[config.mk]
export PLATFORM = asap7
export DESIGN_NAME = multicycle_control
export DESIGN_NICKNAME = d
export VERILOG_FILES = /design/src/rtl/riscv_ctrl_pkg.sv /design/src/rtl/alu_decoder.sv /design/src/rtl/multicycle_control.sv
export SDC_FILE = /design/constraint.sdc
export NUM_CORES = 1
export LEC_CHECK = 0
export ABC_AREA = 0
export BUFFER_PORTS_ARGS = -buffer_cell BUFx2_ASAP7_75t_R
export CAP_MARGIN = 20
export CORE_MARGIN = 1
export CORE_UTILIZATION = 49
export CORNER = WC
export DETAILED_ROUTE_END_ITERATION = 7
export PLACE_DENSITY = 0.87
export SYNTH_ARGS = -nofsm -noshare
export SYNTH_HDL_FRONTEND = slang
export SYNTH_HIERARCHICAL = 1
export SYNTH_MINIMUM_KEEP_SIZE = 0
export SYNTH_SLANG_ARGS = --single-unit
[constraint.sdc]
# times in ps, capacitances in fF
create_clock -name clk -period 550 [get_ports clk]
set_input_delay 110 -clock clk [delete_from_list [all_inputs] [get_ports clk]]
set_output_delay 110 -clock clk [all_outputs]
set_load 3 [all_outputs]
[src/rtl/riscv_ctrl_pkg.sv]
`default_nettype none
// ============================================================================
// Package     : riscv_ctrl_pkg
// Description : Shared types and encodings for the multicycle RV32I control
//               unit: FSM state enum, opcode constants, datapath mux select
//               encodings, ALU operation codes and an opcode legality helper.
// Revision    : 1.0 - initial release
// ============================================================================
package riscv_ctrl_pkg;

    // Controller states. Encodings 13..15 are unused and recover to FETCH.
    typedef enum logic [3:0] {
        S_FETCH    = 4'd0,
        S_DECODE   = 4'd1,
        S_MEMADR   = 4'd2,
        S_MEMREAD  = 4'd3,
        S_MEMWB    = 4'd4,
        S_MEMWRITE = 4'd5,
        S_EXECUTER = 4'd6,
        S_EXECUTEI = 4'd7,
        S_ALUWB    = 4'd8,
        S_JAL      = 4'd9,
        S_BEQ      = 4'd10,
        S_LUI      = 4'd11,
        S_HALT     = 4'd12
    } state_t;

    // Supported opcodes (instr[6:0])
    localparam logic [6:0] OP_LOAD  = 7'b0000011;
    localparam logic [6:0] OP_STORE = 7'b0100011;
    localparam logic [6:0] OP_RTYPE = 7'b0110011;
    localparam logic [6:0] OP_ITYPE = 7'b0010011;
    localparam logic [6:0] OP_JAL   = 7'b1101111;
    localparam logic [6:0] OP_BEQ   = 7'b1100011;
    localparam logic [6:0] OP_LUI   = 7'b0110111;

    // Result mux select
    localparam logic [1:0] RES_ALUOUT    = 2'b00;
    localparam logic [1:0] RES_DATA      = 2'b01;
    localparam logic [1:0] RES_ALURESULT = 2'b10;
    localparam logic [1:0] RES_IMMEXT    = 2'b11;

    // ALU A operand select
    localparam logic [1:0] SRCA_PC    = 2'b00;
    localparam logic [1:0] SRCA_OLDPC = 2'b01;
    localparam logic [1:0] SRCA_RD1   = 2'b10;

    // ALU B operand select
    localparam logic [1:0] SRCB_RD2  = 2'b00;
    localparam logic [1:0] SRCB_IMM  = 2'b01;
    localparam logic [1:0] SRCB_FOUR = 2'b10;

    // Immediate type
    localparam logic [2:0] IMM_I = 3'b000;
    localparam logic [2:0] IMM_S = 3'b001;
    localparam logic [2:0] IMM_B = 3'b010;
    localparam logic [2:0] IMM_J = 3'b011;
    localparam logic [2:0] IMM_U = 3'b100;

    // ALU operations
    localparam logic [2:0] ALU_ADD = 3'b000;
    localparam logic [2:0] ALU_SUB = 3'b001;
    localparam logic [2:0] ALU_AND = 3'b010;
    localparam logic [2:0] ALU_OR  = 3'b011;
    localparam logic [2:0] ALU_SLT = 3'b101;

    // ALUOp: class of operation requested by the FSM
    localparam logic [1:0] ALUOP_ADD   = 2'b00;
    localparam logic [1:0] ALUOP_SUB   = 2'b01;
    localparam logic [1:0] ALUOP_FUNCT = 2'b10;

    function automatic logic is_legal_op(input logic [6:0] op);
        case (op)
            OP_LOAD, OP_STORE, OP_RTYPE, OP_ITYPE,
            OP_JAL, OP_BEQ, OP_LUI: is_legal_op = 1'b1;
            default:                is_legal_op = 1'b0;
        endcase
    endfunction

endpackage
`default_nettype wire

[src/rtl/alu_decoder.sv]
`default_nettype none
// ============================================================================
// Module      : alu_decoder
// Description : Combinational ALU control decoder. Maps the FSM's ALUOp class
//               plus funct3 / op[5] / instr[30] to the ALU operation code.
// Ports       : alu_op_i      [1:0] operation class from the FSM
//               funct3_i      [2:0] instr[14:12]
//               op5_i               instr[5] (1 = R-type, 0 = I-type)
//               funct7b5_i          instr[30]
//               alu_control_o [2:0] ALU operation
// Revision    : 1.0 - initial release
// ============================================================================
module alu_decoder
    import riscv_ctrl_pkg::*;
(
    input  logic [1:0] alu_op_i,
    input  logic [2:0] funct3_i,
    input  logic       op5_i,
    input  logic       funct7b5_i,
    output logic [2:0] alu_control_o
);

    always_comb begin
        alu_control_o = ALU_ADD;
        case (alu_op_i)
            ALUOP_ADD: alu_control_o = ALU_ADD;
            ALUOP_SUB: alu_control_o = ALU_SUB;
            ALUOP_FUNCT: begin
                case (funct3_i)
                    // Only R-type uses instr[30] to select sub; an addi whose
                    // immediate happens to set bit 30 must still add.
                    3'b000:  alu_control_o = (op5_i & funct7b5_i) ? ALU_SUB : ALU_ADD;
                    3'b010:  alu_control_o = ALU_SLT;
                    3'b110:  alu_control_o = ALU_OR;
                    3'b111:  alu_control_o = ALU_AND;
                    default: alu_control_o = ALU_ADD;
                endcase
            end
            default: alu_control_o = ALU_ADD;
        endcase
    end

endmodule
`default_nettype wire

[src/rtl/multicycle_control.sv]
`default_nettype none
// ============================================================================
// Module      : multicycle_control
// Description : Moore-style control FSM for the multicycle RV32I datapath.
//               Sequences fetch/decode/execute/memory/writeback (3..5 cycles
//               per instruction) and drives every datapath select/enable.
// Ports       : clk, rst_n            clock, async active-low reset
//               op, funct3, funct7b5  instruction fields
//               zero                  ALU zero flag (branch resolution)
//               PCWrite, AdrSrc, MemWrite, IRWrite, RegWrite  enables/selects
//               ResultSrc, ALUSrcA, ALUSrcB, ImmSrc, ALUControl mux selects
//               instr_done            final state of each instruction
//               illegal_op            DECODE-cycle pulse for unsupported op
// Parameters  : ILLEGAL_HALT  1 = park in HALT on illegal op, 0 = refetch
// Revision    : 1.0 - initial release
// ============================================================================
module multicycle_control
    import riscv_ctrl_pkg::*;
#(
    parameter bit ILLEGAL_HALT = 1'b0
) (
    input  logic       clk,
    input  logic       rst_n,
    input  logic [6:0] op,
    input  logic [2:0] funct3,
    input  logic       funct7b5,
    input  logic       zero,
    output logic       PCWrite,
    output logic       AdrSrc,
    output logic       MemWrite,
    output logic       IRWrite,
    output logic       RegWrite,
    output logic [1:0] ResultSrc,
    output logic [1:0] ALUSrcA,
    output logic [1:0] ALUSrcB,
    output logic [2:0] ImmSrc,
    output logic [2:0] ALUControl,
    output logic       instr_done,
    output logic       illegal_op
);

    state_t     state_q, state_d;

    logic       pc_update;
    logic       branch;
    logic       ir_write;
    logic       reg_write;
    logic       mem_write;
    logic       done;
    logic       illegal;
    logic [1:0] alu_op;

    // ------------------------------------------------------------------
    // State register
    // ------------------------------------------------------------------
    always_ff @(posedge clk or negedge rst_n) begin
        if (!rst_n) begin
            state_q <= S_FETCH;
        end else begin
            state_q <= state_d;
        end
    end

    // ------------------------------------------------------------------
    // Next-state and Moore outputs
    // ------------------------------------------------------------------
    always_comb begin
        state_d   = S_FETCH;
        pc_update = 1'b0;
        branch    = 1'b0;
        ir_write  = 1'b0;
        reg_write = 1'b0;
        mem_write = 1'b0;
        done      = 1'b0;
        illegal   = 1'b0;
        AdrSrc    = 1'b0;
        ResultSrc = RES_ALUOUT;
        ALUSrcA   = SRCA_PC;
        ALUSrcB   = SRCB_RD2;
        alu_op    = ALUOP_ADD;

        case (state_q)
            S_FETCH: begin
                ir_write  = 1'b1;
                ALUSrcA   = SRCA_PC;
                ALUSrcB   = SRCB_FOUR;
                ResultSrc = RES_ALURESULT;
                pc_update = 1'b1;
                state_d   = S_DECODE;
            end
            S_DECODE: begin
                // Precompute the branch target / jal target as OldPC + imm
                ALUSrcA = SRCA_OLDPC;
                ALUSrcB = SRCB_IMM;
                case (op)
                    OP_LOAD, OP_STORE: state_d = S_MEMADR;
                    OP_RTYPE:          state_d = S_EXECUTER;
                    OP_ITYPE:          state_d = S_EXECUTEI;
                    OP_JAL:            state_d = S_JAL;
                    OP_BEQ:            state_d = S_BEQ;
                    OP_LUI:            state_d = S_LUI;
                    default: begin
                        illegal = 1'b1;
                        state_d = ILLEGAL_HALT ? S_HALT : S_FETCH;
                    end
                endcase
            end
            S_MEMADR: begin
                ALUSrcA = SRCA_RD1;
                ALUSrcB = SRCB_IMM;
                state_d = op[5] ? S_MEMWRITE : S_MEMREAD;
            end
            S_MEMREAD: begin
                ResultSrc = RES_ALUOUT;
                AdrSrc    = 1'b1;
                state_d   = S_MEMWB;
            end
            S_MEMWB: begin
                ResultSrc = RES_DATA;
                reg_write = 1'b1;
                done      = 1'b1;
                state_d   = S_FETCH;
            end
            S_MEMWRITE: begin
                ResultSrc = RES_ALUOUT;
                AdrSrc    = 1'b1;
                mem_write = 1'b1;
                done      = 1'b1;
                state_d   = S_FETCH;
            end
            S_EXECUTER: begin
                ALUSrcA = SRCA_RD1;
                ALUSrcB = SRCB_RD2;
                alu_op  = ALUOP_FUNCT;
                state_d = S_ALUWB;
            end
            S_EXECUTEI: begin
                ALUSrcA = SRCA_RD1;
                ALUSrcB = SRCB_IMM;
                alu_op  = ALUOP_FUNCT;
                state_d = S_ALUWB;
            end
            S_ALUWB: begin
                ResultSrc = RES_ALUOUT;
                reg_write = 1'b1;
                done      = 1'b1;
                state_d   = S_FETCH;
            end
            S_JAL: begin
                // PC <= ALUOut (target from DECODE); ALU computes OldPC+4
                ALUSrcA   = SRCA_OLDPC;
                ALUSrcB   = SRCB_FOUR;
                ResultSrc = RES_ALUOUT;
                pc_update = 1'b1;
                state_d   = S_ALUWB;
            end
            S_BEQ: begin
                ALUSrcA   = SRCA_RD1;
                ALUSrcB   = SRCB_RD2;
                alu_op    = ALUOP_SUB;
                ResultSrc = RES_ALUOUT;
                branch    = 1'b1;
                done      = 1'b1;
                state_d   = S_FETCH;
            end
            S_LUI: begin
                ResultSrc = RES_IMMEXT;
                reg_write = 1'b1;
                done      = 1'b1;
                state_d   = S_FETCH;
            end
            S_HALT: begin
                state_d = S_HALT;
            end
            default: begin
                state_d = S_FETCH;
            end
        endcase
    end

    // ------------------------------------------------------------------
    // Enables are qualified by rst_n combinationally so that asserting
    // reset kills them immediately, and FETCH (the reset state) does not
    // present IRWrite/PCWrite while reset is held.
    // ------------------------------------------------------------------
    assign PCWrite    = rst_n & (pc_update | (branch & zero));
    assign IRWrite    = rst_n & ir_write;
    assign RegWrite   = rst_n & reg_write;
    assign MemWrite   = rst_n & mem_write;
    assign instr_done = rst_n & done;
    assign illegal_op = rst_n & illegal;

    // ------------------------------------------------------------------
    // Immediate type, decoded straight from the opcode
    // ------------------------------------------------------------------
    always_comb begin
        ImmSrc = IMM_I;
        case (op)
            OP_STORE: ImmSrc = IMM_S;
            OP_BEQ:   ImmSrc = IMM_B;
            OP_JAL:   ImmSrc = IMM_J;
            OP_LUI:   ImmSrc = IMM_U;
            default:  ImmSrc = IMM_I;
        endcase
    end

    alu_decoder u_alu_decoder (
        .alu_op_i      (alu_op),
        .funct3_i      (funct3),
        .op5_i         (op[5]),
        .funct7b5_i    (funct7b5),
        .alu_control_o (ALUControl)
    );

endmodule
`default_nettype wire

==> flow_summary_export.csv, run 1 <==
group,metric,value,unit
yosys,netlist_instances,104,
floorplan,die_w,6.628,um
finish,layout_commonest_cell,"BUFx2",
power,power_per_cell_area,4496,mW/mm^2
finish,top_register,"state_q",
placed_design,port_buffers,32,
worst_setup_path,path_buf_inv,3,
global_routing,grt_usage,6.905,%
route,drt_iter0_markers,21,
run_status,outcome,"complete, no violations",
floorplan,num_rows,16,
route,viasPerCell,6.265,
timing,fmax,1886,MHz
timing,drv_slew,0,
timing,timing.final.crit_share,96.39,%
worst_setup_path,criticalPathCategory,"flip-flop to primary output",
global_routing,grt_busiest_layer,"M3",
worst_setup_path,crit_chain,"INVx1 -> AND2x2 -> AND3x1 -> INVx2 -> AND4x1 -> AO221x2 -> BUFx2",
global_routing,grt_max_degree,12,
worst_setup_path,cpPeakStageDelay,91,ps
route,routedWlPerCell,1.376,um
global_routing,grt_pass1_vias,982,
yosys,yosysSeqAreaShare,14.44,%
finish,insertedDiodeCount,0,
job,max-cap-violations,0,
timing,worst_pin_slew,103.8,ps
finish,syn_to_final_growth,29.30,%
finish,drive_gt1_share,47.83,%
yosys,avgSynthCellArea,0.1009,um^2
timing,hold_viol,0,
placed_design,dp_hpwl,199.7,um
finish,reg.largest.list,"state_q: 4 flops",
floorplan,die_h,6.628,um
clock_tree,clk_latency,49,ps
timing,min_period,530.1,ps
finish,final_cell_mix,"BUFx2 (39), INVx1 (14), AND3x1 (11)",
route,drt-total-wl,234,um
finish,largest_reg_flops,4,
timing,max_slew_margin,67.57,%
clock_tree,cts.clk_slew.worst_paths,14,ps
finish,ff_latch_area,1.516,um^2
clock_tree,cts_tree,"done",
yosys,yosysWarnings,33,
global_routing,grt_use_m2,13.67,%
yosys,async_flop_share,100.0,%
finish,nets,154,
worst_setup_path,critPathTopFamily,"simple AND/OR/NAND/NOR gates",
clock_tree,cts_setup_buffers,0,
placed_design,dpl.cell_count,167,
power,fin_total_pwr,0.00006103,W
clock_tree,cts.path.max_buffers,2,
clock_tree,htree_levels,1,
global_routing,m4_usage,2.059,%
global_routing,use_m3,14.15,%
floorplan,ios,33,
clock_tree,ctsResizeCount,0,
worst_setup_path,worstPathArrival,420,ps
floorplan,die-area,43.93,um^2
worst_setup_path,required,440,ps
route,first_pass_iters,2,
hold_path,hp-class,"input pin to async pin",
clock_tree,clock-root-buffer,"BUFx2",
global_routing,grt_pass1_wl,401,um
global_routing,overflow,0,
timing,finalSetupViolCount,0,
finish,multiInputGateArea,7.319,um^2
timing,skew,1.920,ps
floorplan,start_util,52.94,%
yosys,synth-seq-cells,4,
route,drc,0,
finish,fin_cells,170,
clock_tree,cts_hold_buf,0,
route,route.vias.total,1065,
timing,rsz0062_at_grt,"false",
placed_design,place.gp.congestion,0.4892,
floorplan,coreArea,19.83,um^2
route,ant_nets,0,
timing,setup_tns,0,ps
worst_setup_path,crit_fanout,7,
worst_setup_path,start_kind,"flip-flop",
yosys,syn_area,10.50,um^2
finish,fill_cells,134,
yosys,synth_cell_types,27,
yosys,synthFlopType,"DFFASRHQNx1",
power,leakagePower,173.5,nW
power,vdd_ir_drop_max,3427,uV
worst_setup_path,slowest_stage,"DFFASRHQNx1",
worst_setup_path,end_kind,"primary output",
clock_tree,cts_buffers,3,
clock_tree,cts_sinks,4,
==> final timing paths <==
kind,startpoint,to,slack (ps),cells after the start
max,state_q[1],ALUControl[0],20,7
min in group clk,op[4],state_q[2],127,3
min,rst_n,state_q[1],61,1
max in group asynchronous,rst_n,state_q[3],472,1
max reg2reg,state_q[0],state_q[2],202,5
min reg2reg,state_q[1],state_q[1],137,2
==> synthesized netlist by cell type, drive strengths merged, types with 2 or more instances <==
cell type  instances  area (um^2)
OA21               3       0.3062
OA211              5       0.5832
BUF                8       0.8311
AOI21              3       0.3499
NOR2               2       0.1750
NAND2              4       0.3499
AND3              11       0.9623
AND4               9       0.9623
INV               17       0.7873
AO21               9       0.7873
AND2               9       0.7873
AO32               3       0.3499
OR3                9       0.7873
DFFASRHQN          4        1.516
==> area by class of cell <==
cell class | instances | area share (%)
Clock buffer | 3 | 1.611
Timing Repair Buffer | 36 | 19.33
Tie cell | 4 | 1.289
Sequential cell | 4 | 11.17
Inverter | 17 | 5.800
Tap cell | 32 | 6.874
Multi-Input combinational cell | 74 | 53.92
==> worst register-to-register path, stage by stage, from the launching register on <==
cell,delay [ps]
DFFASRHQNx1,114
BUFx2,64
AND2x2,47
AND3x1,39
AO21x1,26
AO21x1,25
==> routing by layer <==
metal / routed length (um) / vias up / part of all wire (%)
M7: 0 / - / 0
M2: 73 / 533 / 31
M5: 14 / 0 / 6.0
M1: - / 432 / -
M3: 115 / 84 / 49
M6: 0 / 0 / 0
M4: 30 / 16 / 13
==> where the power goes <==
| group | internal (W) | switching (W) |
|---|---|---|
| Clock | 0.00000426 | 0.00000243 |
| Combinational | 0.0000219 | 0.0000236 |
| Sequential | 0.00000656 | 0.00000206 |
| Total | 0.0000328 | 0.0000281 |
==> metrics by stage <==
stage | area (um^2) | hold slack, ps | worst slack, ps | util (%)
final | 13.57 | 60.55 | 19.86 | 68.46
after global routing | 13.57 | 59.28 | 6.813 | 68.46
after floorplan | 10.63 | 81.75 | 107.0 | -
after global placement | 13.36 | 112.8 | 88.67 | 67.35
after CTS | 13.57 | 60.80 | 22.52 | 68.46
after detailed placement | 13.36 | 112.9 | 77.77 | 67.35
==> kinds of logic after synthesis <==
logic type / Yosys count / share of synthesized area, %
compound gates: 25 / 25.28
simple gates: 47 / 41.39
xor+xnor: 2 / 3.056
buf+inv: 25 / 15.42
flops: 4 / 14.44
other cells: 1 / 0.4167
No activity file was read; power rests on OpenSTA's default activity.
==> run 2, diff against run 1 <==
--- a/config.mk
+++ b/config.mk
@@ -9,12 +9,10 @@
 export BUFFER_PORTS_ARGS = -buffer_cell BUFx2_ASAP7_75t_R
 export CAP_MARGIN = 20
 export CORE_MARGIN = 1
-export CORE_UTILIZATION = 49
+export CORE_UTILIZATION = 48
 export CORNER = WC
 export DETAILED_ROUTE_END_ITERATION = 7
 export PLACE_DENSITY = 0.87
 export SYNTH_ARGS = -nofsm -noshare
 export SYNTH_HDL_FRONTEND = slang
-export SYNTH_HIERARCHICAL = 1
-export SYNTH_MINIMUM_KEEP_SIZE = 0
 export SYNTH_SLANG_ARGS = --single-unit
==> flow_summary_export.csv, run 2 <==
group,metric,value,unit
run_status,outcome,"complete, no violations",
route,first_pass_iters,2,
yosys,yosysSeqAreaShare,15.43,%
finish,post-route-util,63.40,%
placed_design,place.gp.congestion,0.4791,
worst_setup_path,r2r_slack,192,ps
yosys,synth_most_common_cell,"AND3x1",
floorplan,coreArea,19.36,um^2
timing,drv_slew,0,
route,ant_nets,0,
placed_design,port_buffers,32,
timing,hold_viol,0,
yosys,async_flop_share,100.0,%
floorplan,num_rows,16,
finish,reg.largest.list,"state_q: 4 flops",
clock_tree,cts_setup_buffers,0,
clock_tree,cts_tree,"done",
route,drc,0,
timing,finalSetupViolCount,0,
timing,worst_pin_slew,173.9,ps
timing,min_period,515.5,ps
worst_setup_path,required,440,ps
finish,largest_reg_flops,4,
finish,syn_to_final_growth,24.93,%
finish,nets,136,
yosys,synth_compound_area_share,18.99,%
yosys,synth_xor_xnor_area_share,6.677,%
timing,fmax,1940,MHz
power,leakagePower,161.0,nW
hold_path,hp-class,"input pin to async pin",
clock_tree,clk_latency,50,ps
floorplan,ios,33,
yosys,synth-seq-cells,4,
global_routing,grt_max_degree,15,
finish,top_register,"state_q",
worst_setup_path,criticalPathCategory,"flip-flop to primary output",
worst_setup_path,worstPathArrival,405,ps
yosys,syn_area,9.827,um^2
power,power_per_cell_area,4946,mW/mm^2
timing,timing.final.crit_share,93.72,%
clock_tree,cts_buffers,3,
clock_tree,cts_hold_buf,0,
yosys,netlist_instances,91,
yosys,synthTopCellsByArea,"DFFASRHQNx1 (15%), AND3x1 (15%), AND4x1 (7.3%)",
timing,setup_tns,0,ps
yosys,synthTopCellsByCount,"AND3x1 (17), INVx1 (11), AND2x2 (8)",
clock_tree,htree_levels,1,
yosys,synth.largest_area_cell,"DFFASRHQNx1",
global_routing,grt_pass1_vias,913,
finish,final_cell_mix,"BUFx2 (36), AND3x1 (17), INVx1 (11)",
global_routing,overflow,0,
worst_setup_path,end_kind,"primary output",
timing,rsz0062_at_grt,"false",
timing,skew,2.504,ps
global_routing,grt_pass1_wl,367,um
finish,drive_gt1_share,49.17,%
global_routing,grt_usage,6.495,%
floorplan,start_util,50.75,%
job,max-cap-violations,0,
floorplan,die_h,6.524,um
floorplan,die_w,6.524,um
timing,max_slew_margin,45.65,%
floorplan,die-area,42.56,um^2
route,routedWlPerCell,1.395,um
worst_setup_path,start_kind,"flip-flop",
clock_tree,ctsResizeCount,0,
yosys,synthFlopType,"DFFASRHQNx1",
route,drt_iter0_markers,32,
yosys,synthSimpleGateAreaFrac,39.47,%
yosys,yosysWarnings,1,
route,route.vias.total,935,
clock_tree,cts.clk_slew.worst_paths,15,ps
clock_tree,cts.path.max_buffers,2,
finish,insertedDiodeCount,0,
clock_tree,clock-root-buffer,"BUFx2",
yosys,synth_comb_area_leader,"simple AND/OR/NAND/NOR gates",
worst_setup_path,crit_fanout,14,
yosys,synth_cell_types,24,
yosys,avgSynthCellArea,0.1080,um^2
route,drt-total-wl,212,um
yosys,synthAdderAreaFrac,0,%
yosys,yosysTopAreaCellShare,15.43,%
route,viasPerCell,6.151,
finish,layout_commonest_cell,"BUFx2",
power,vdd_ir_drop_max,1775,uV
placed_design,dp_hpwl,175.5,um
clock_tree,cts_sinks,4,
-- run 2: cell count changes after synthesis, sizes merged, moves of 2 or more --
cell / before / now
AO21: 9 / 5
INV: 17 / 12
AND3: 11 / 17
OA21: 3 / 6
BUF: 8 / 10
OA211: 5 / 3
AOI21: 3 / 0
OR3: 9 / 3
XNOR2: 1 / 3
NAND2: 4 / 0
-- run 2: metrics by stage --
step | worst slack (ps) | std cells | hold slack, ps | instance area (um^2) | power [W]
4_1_cts | 36.59 | 152 | 60.34 | 12.28 | 0.00006083
3_3_place_gp | 100.1 | 149 | 112.9 | 12.06 | 0.00005344
6_report | 34.55 | 152 | 58.77 | 12.28 | 0.00006072
2_1_floorplan | 159.1 | 94 | 81.75 | 9.958 | 0.00004829
5_1_grt | 19.04 | 152 | 58.93 | 12.28 | 0.00006332
3_5_place_dp | 92.95 | 149 | 113.7 | 12.06 | 0.00005396
-- run 2: cell families (layout without fill, tap and decap cells) --
logic type	Yosys count	after routing
buffers and inverters	22	48
AO/OA/AOI/OAI	18	18
XOR/XNOR	4	4
flip-flops	4	4
AND/OR/NAND/NOR	42	42
other	1	4
-- run 2: power by group --
part / leakage, nW / switching (W) / internal (W)
sequential: 7.97 / 0.00000468 / 0.00000658
combinational: 150 / 0.0000200 / 0.0000223
clock: 2.83 / 0.00000267 / 0.00000427
-- run 2: final timing paths --
kind,start,end,depth (start not counted)
setup / recovery,state_q[2],RegWrite,5
hold / removal,rst_n,state_q[1],1
setup reg to reg,state_q[0],state_q[0],4
hold reg to reg,state_q[1],state_q[1],2
max in group asynchronous,rst_n,state_q[3],1
min in group clk,op[5],state_q[1],3
-- run 2: worst max-delay path: stages (launching register included) --
cell	delay [ps]
DFFASRHQNx1	147
INVx1	48
AND2x2	50
OA21x2	39
OA21x2	35
BUFx2	36
-- run 2: metal layers --
layer / routed length (um) / GRT usage, % / part of all wire, %
M2: 69 / 13.14 / 33
M6: 0 / 0 / 0
M4: 24 / 2.000 / 11
M7: 0 / 0 / 0
M5: 8 / 1.947 / 3.8
M3: 109 / 14.21 / 51
-- run 2: layout make-up --
| class | instances | area (um^2) |
|---|---|---|
| fillers | 145 | 7.086 |
| multi-input cells | 64 | 6.401 |
| repair buffers | 33 | 2.406 |
| flip-flops and latches | 4 | 1.516 |
| well taps | 32 | 0.9331 |
| inverters | 12 | 0.6269 |
| clock buffers | 3 | 0.2187 |
| tie cells | 4 | 0.1750 |
==> run 3, diff against run 2 <==
--- a/config.mk
+++ b/config.mk
@@ -5,14 +5,14 @@
 export SDC_FILE = /design/constraint.sdc
 export NUM_CORES = 1
 export LEC_CHECK = 0
-export ABC_AREA = 0
+export ABC_AREA = 1
 export BUFFER_PORTS_ARGS = -buffer_cell BUFx2_ASAP7_75t_R
 export CAP_MARGIN = 20
 export CORE_MARGIN = 1
-export CORE_UTILIZATION = 48
+export CORE_UTILIZATION = 51
 export CORNER = WC
 export DETAILED_ROUTE_END_ITERATION = 7
-export PLACE_DENSITY = 0.87
+export PLACE_DENSITY = 0.89
 export SYNTH_ARGS = -nofsm -noshare
 export SYNTH_HDL_FRONTEND = slang
 export SYNTH_SLANG_ARGS = --single-unit
==> flow_summary_export.csv, run 3 <==
group,metric,value,unit
run_status,outcome,"complete, no violations",
floorplan,start_util,53.94,%
worst_setup_path,startpoint,"state_q[1]",
timing,timing.final.crit_share,91.27,%
clock_tree,cts_sinks,4,
power,vdd_ir_drop_max,2355,uV
global_routing,overflow,0,
worst_setup_path,crit_path_end,"RegWrite",
worst_setup_path,path_depth,5,
placed_design,place.gp.congestion,0.4645,
clock_tree,cts_buffers,3,
route,ant_nets,0,
clock_tree,cts.path.max_buffers,2,
route,drc,0,
yosys,synth.largest_area_cell,"DFFASRHQNx1",
route,wl_m4,17,um
power,fin_total_pwr,0.00005961,W
finish,insertedDiodeCount,0,
yosys,syn_area,11.77,um^2
finish,multiInputGateArea,9.025,um^2
timing,hold_viol,0,
finish,reg.largest.list,"state_q: 4 flops",
route,routed-wl-m3,124,um
yosys,yosysTopAreaCellShare,12.89,%
worst_setup_path,reg2reg_from,"state_q[0]",
worst_setup_path,worstPathArrival,392,ps
yosys,synth_cell_types,22,
route,first_pass_iters,2,
yosys,yosysWarnings,1,
finish,final_cell_mix,"BUFx2 (35), NAND2x1 (14), INVx1 (12), NOR2x1 (12), INVx2 (8)",
yosys,avgSynthCellArea,0.1100,um^2
global_routing,grt_pass1_wl,399,um
worst_setup_path,worst_r2r_endpoint,"state_q[2]",
finish,fill_cells,125,
worst_setup_path,path_buf_inv,1,
power,power_per_cell_area,3890,mW/mm^2
route,drt-total-wl,228,um
yosys,yosysSeqAreaShare,12.89,%
floorplan,coreArea,21.81,um^2
floorplan,die_h,6.803,um
clock_tree,cts_tree,"done",
yosys,synthFlopType,"DFFASRHQNx1",
route,drt_iter0_markers,4,
worst_setup_path,required,440,ps
finish,largest_reg_flops,4,
floorplan,ios,33,
job,max-cap-violations,0,
clock_tree,ctsResizeCount,0,
finish,fin_cells,178,
worst_setup_path,start_kind,"flip-flop",
worst_setup_path,crit_chain,"NOR2x1 -> AND2x2 -> AOI211x1 -> NOR2x1 -> BUFx2",
placed_design,port_buffers,32,
worst_setup_path,crit_fanout,7,
floorplan,die_w,6.803,um
finish,final_cell_area,15.32,um^2
timing,setup_tns,0,ps
worst_setup_path,cpPeakStageDelay,133,ps
clock_tree,clock-root-buffer,"BUFx2",
timing,whs,59.34,ps
timing,skew,1.756,ps
global_routing,grt_pass1_vias,1034,
yosys,synthTopCellsByCount,"NAND2x1 (14), INVx1 (12), NOR2x1 (12)",
worst_setup_path,r2r_slack,220,ps
timing,drv_slew,0,
clock_tree,cts_setup_buffers,0,
finish,ff_latch_area,1.516,um^2
yosys,netlist_instances,107,
worst_setup_path,rr_worst_depth,6,
worst_setup_path,end_kind,"primary output",
floorplan,num_rows,17,
placed_design,dpl.cell_count,175,
clock_tree,cts_hold_buf,0,
timing,finalSetupViolCount,0,
finish,layout_commonest_cell,"BUFx2",
finish,syn_to_final_growth,30.24,%
finish,drive_gt1_share,46.53,%
route,routedWlPerCell,1.281,um
global_routing,grt_usage,6.772,%
hold_path,hp-class,"input pin to async pin",
route,wl_m2,66,um
clock_tree,cts.clk_slew.worst_paths,14,ps
yosys,synth_most_common_cell,"NAND2x1",
timing,rsz0062_at_grt,"false",
clock_tree,clk_latency,49,ps
worst_setup_path,slowest_stage,"DFFASRHQNx1",
floorplan,die-area,46.28,um^2
worst_setup_path,criticalPathCategory,"flip-flop to primary output",
yosys,async_flop_share,100.0,%
timing,fmax,1992,MHz
yosys,synthTopCellsByArea,"DFFASRHQNx1 (13%), NAND2x1 (10%), NOR2x1 (8.9%)",
clock_tree,htree_levels,1,
placed_design,dpl_cell_area,15.10,um^2
global_routing,grt_max_degree,8,
power,leakagePower,187.9,nW
placed_design,dp_hpwl,216.6,um
finish,top_register,"state_q",
timing,worst_pin_slew,124.9,ps
timing,min_period,502.0,ps
worst_setup_path,crit_top_cell,"NOR2x1",
route,viasPerCell,5.281,
finish,nets,160,
yosys,synth-seq-cells,4,
worst_setup_path,critPathTopFamily,"simple AND/OR/NAND/NOR gates",
route,route.vias.total,940,
timing,max_slew_margin,60.97,%
run 3: cell count changes after synthesis, sizes merged, moves of 5 or more:
cell   delta
INV       +9
NOR3      +5
NAND2    +19
OA21      -6
NOR2     +15
AND3      -9
AND4      -9
BUF       -9
run 3: layer usage:
metal,share of wire (%),track usage [%],vias to the layer above
M1,-,-,402
M2,29,11.38,479
M3,54,15.35,36
M4,7.5,2.479,23
M5,8.3,3.610,0
M6,0,0,0
M7,0,0,-
run 3: power by group:
part | internal [W] | switching (W)
clock network | 0.00000426 | 0.00000243
logic | 0.0000175 | 0.0000265
registers | 0.00000664 | 0.00000216
total | 0.0000284 | 0.0000310
run 3: final cells by class:
cell class	count	share of cell area (%)
clock buffers	3	1.427
inverters	21	6.946
multi-input cells	80	58.90
flip-flops and latches	4	9.895
well taps	34	6.470
tie cells	4	1.142
repair buffers	32	15.22
run 3: how the worst min path moves through the flow:
stage / start / to / slack, ps / cells past startpoint
finish: rst_n / state_q[0] / 59 / 1
global placement: rst_n / state_q[2] / 110 / 1
detailed placement: rst_n / state_q[0] / 110 / 1
global route: rst_n / state_q[0] / 58 / 1
CTS: rst_n / state_q[0] / 59 / 1
floorplan: rst_n / state_q[0] / 82 / 0
run 3: through the flow:
stage	setup WS, ps	utilization [%]
2_1_floorplan	144.2	-
3_3_place_gp	104.8	69.25
3_5_place_dp	97.77	69.25
4_1_cts	43.55	70.25
5_1_grt	33.11	70.25
6_report	47.99	70.25
run 3: kinds of logic (layout without fill, tap and decap cells):
group	Yosys count	count (layout)	share of synthesized area (%)
compound gates	15	15	14.37
buf+inv	22	56	10.04
flops	4	4	12.89
other cells	1	4	0.3717
simple gates	65	65	62.33
run 3: worst reg2reg max path: stages, from the launching register on:
cell and delay [ps]:
DFFASRHQNx1 113, INVx3 38, NAND2x2 25, NOR2x2 30, INVx2 23, OR3x1 49
NAND2x1 20
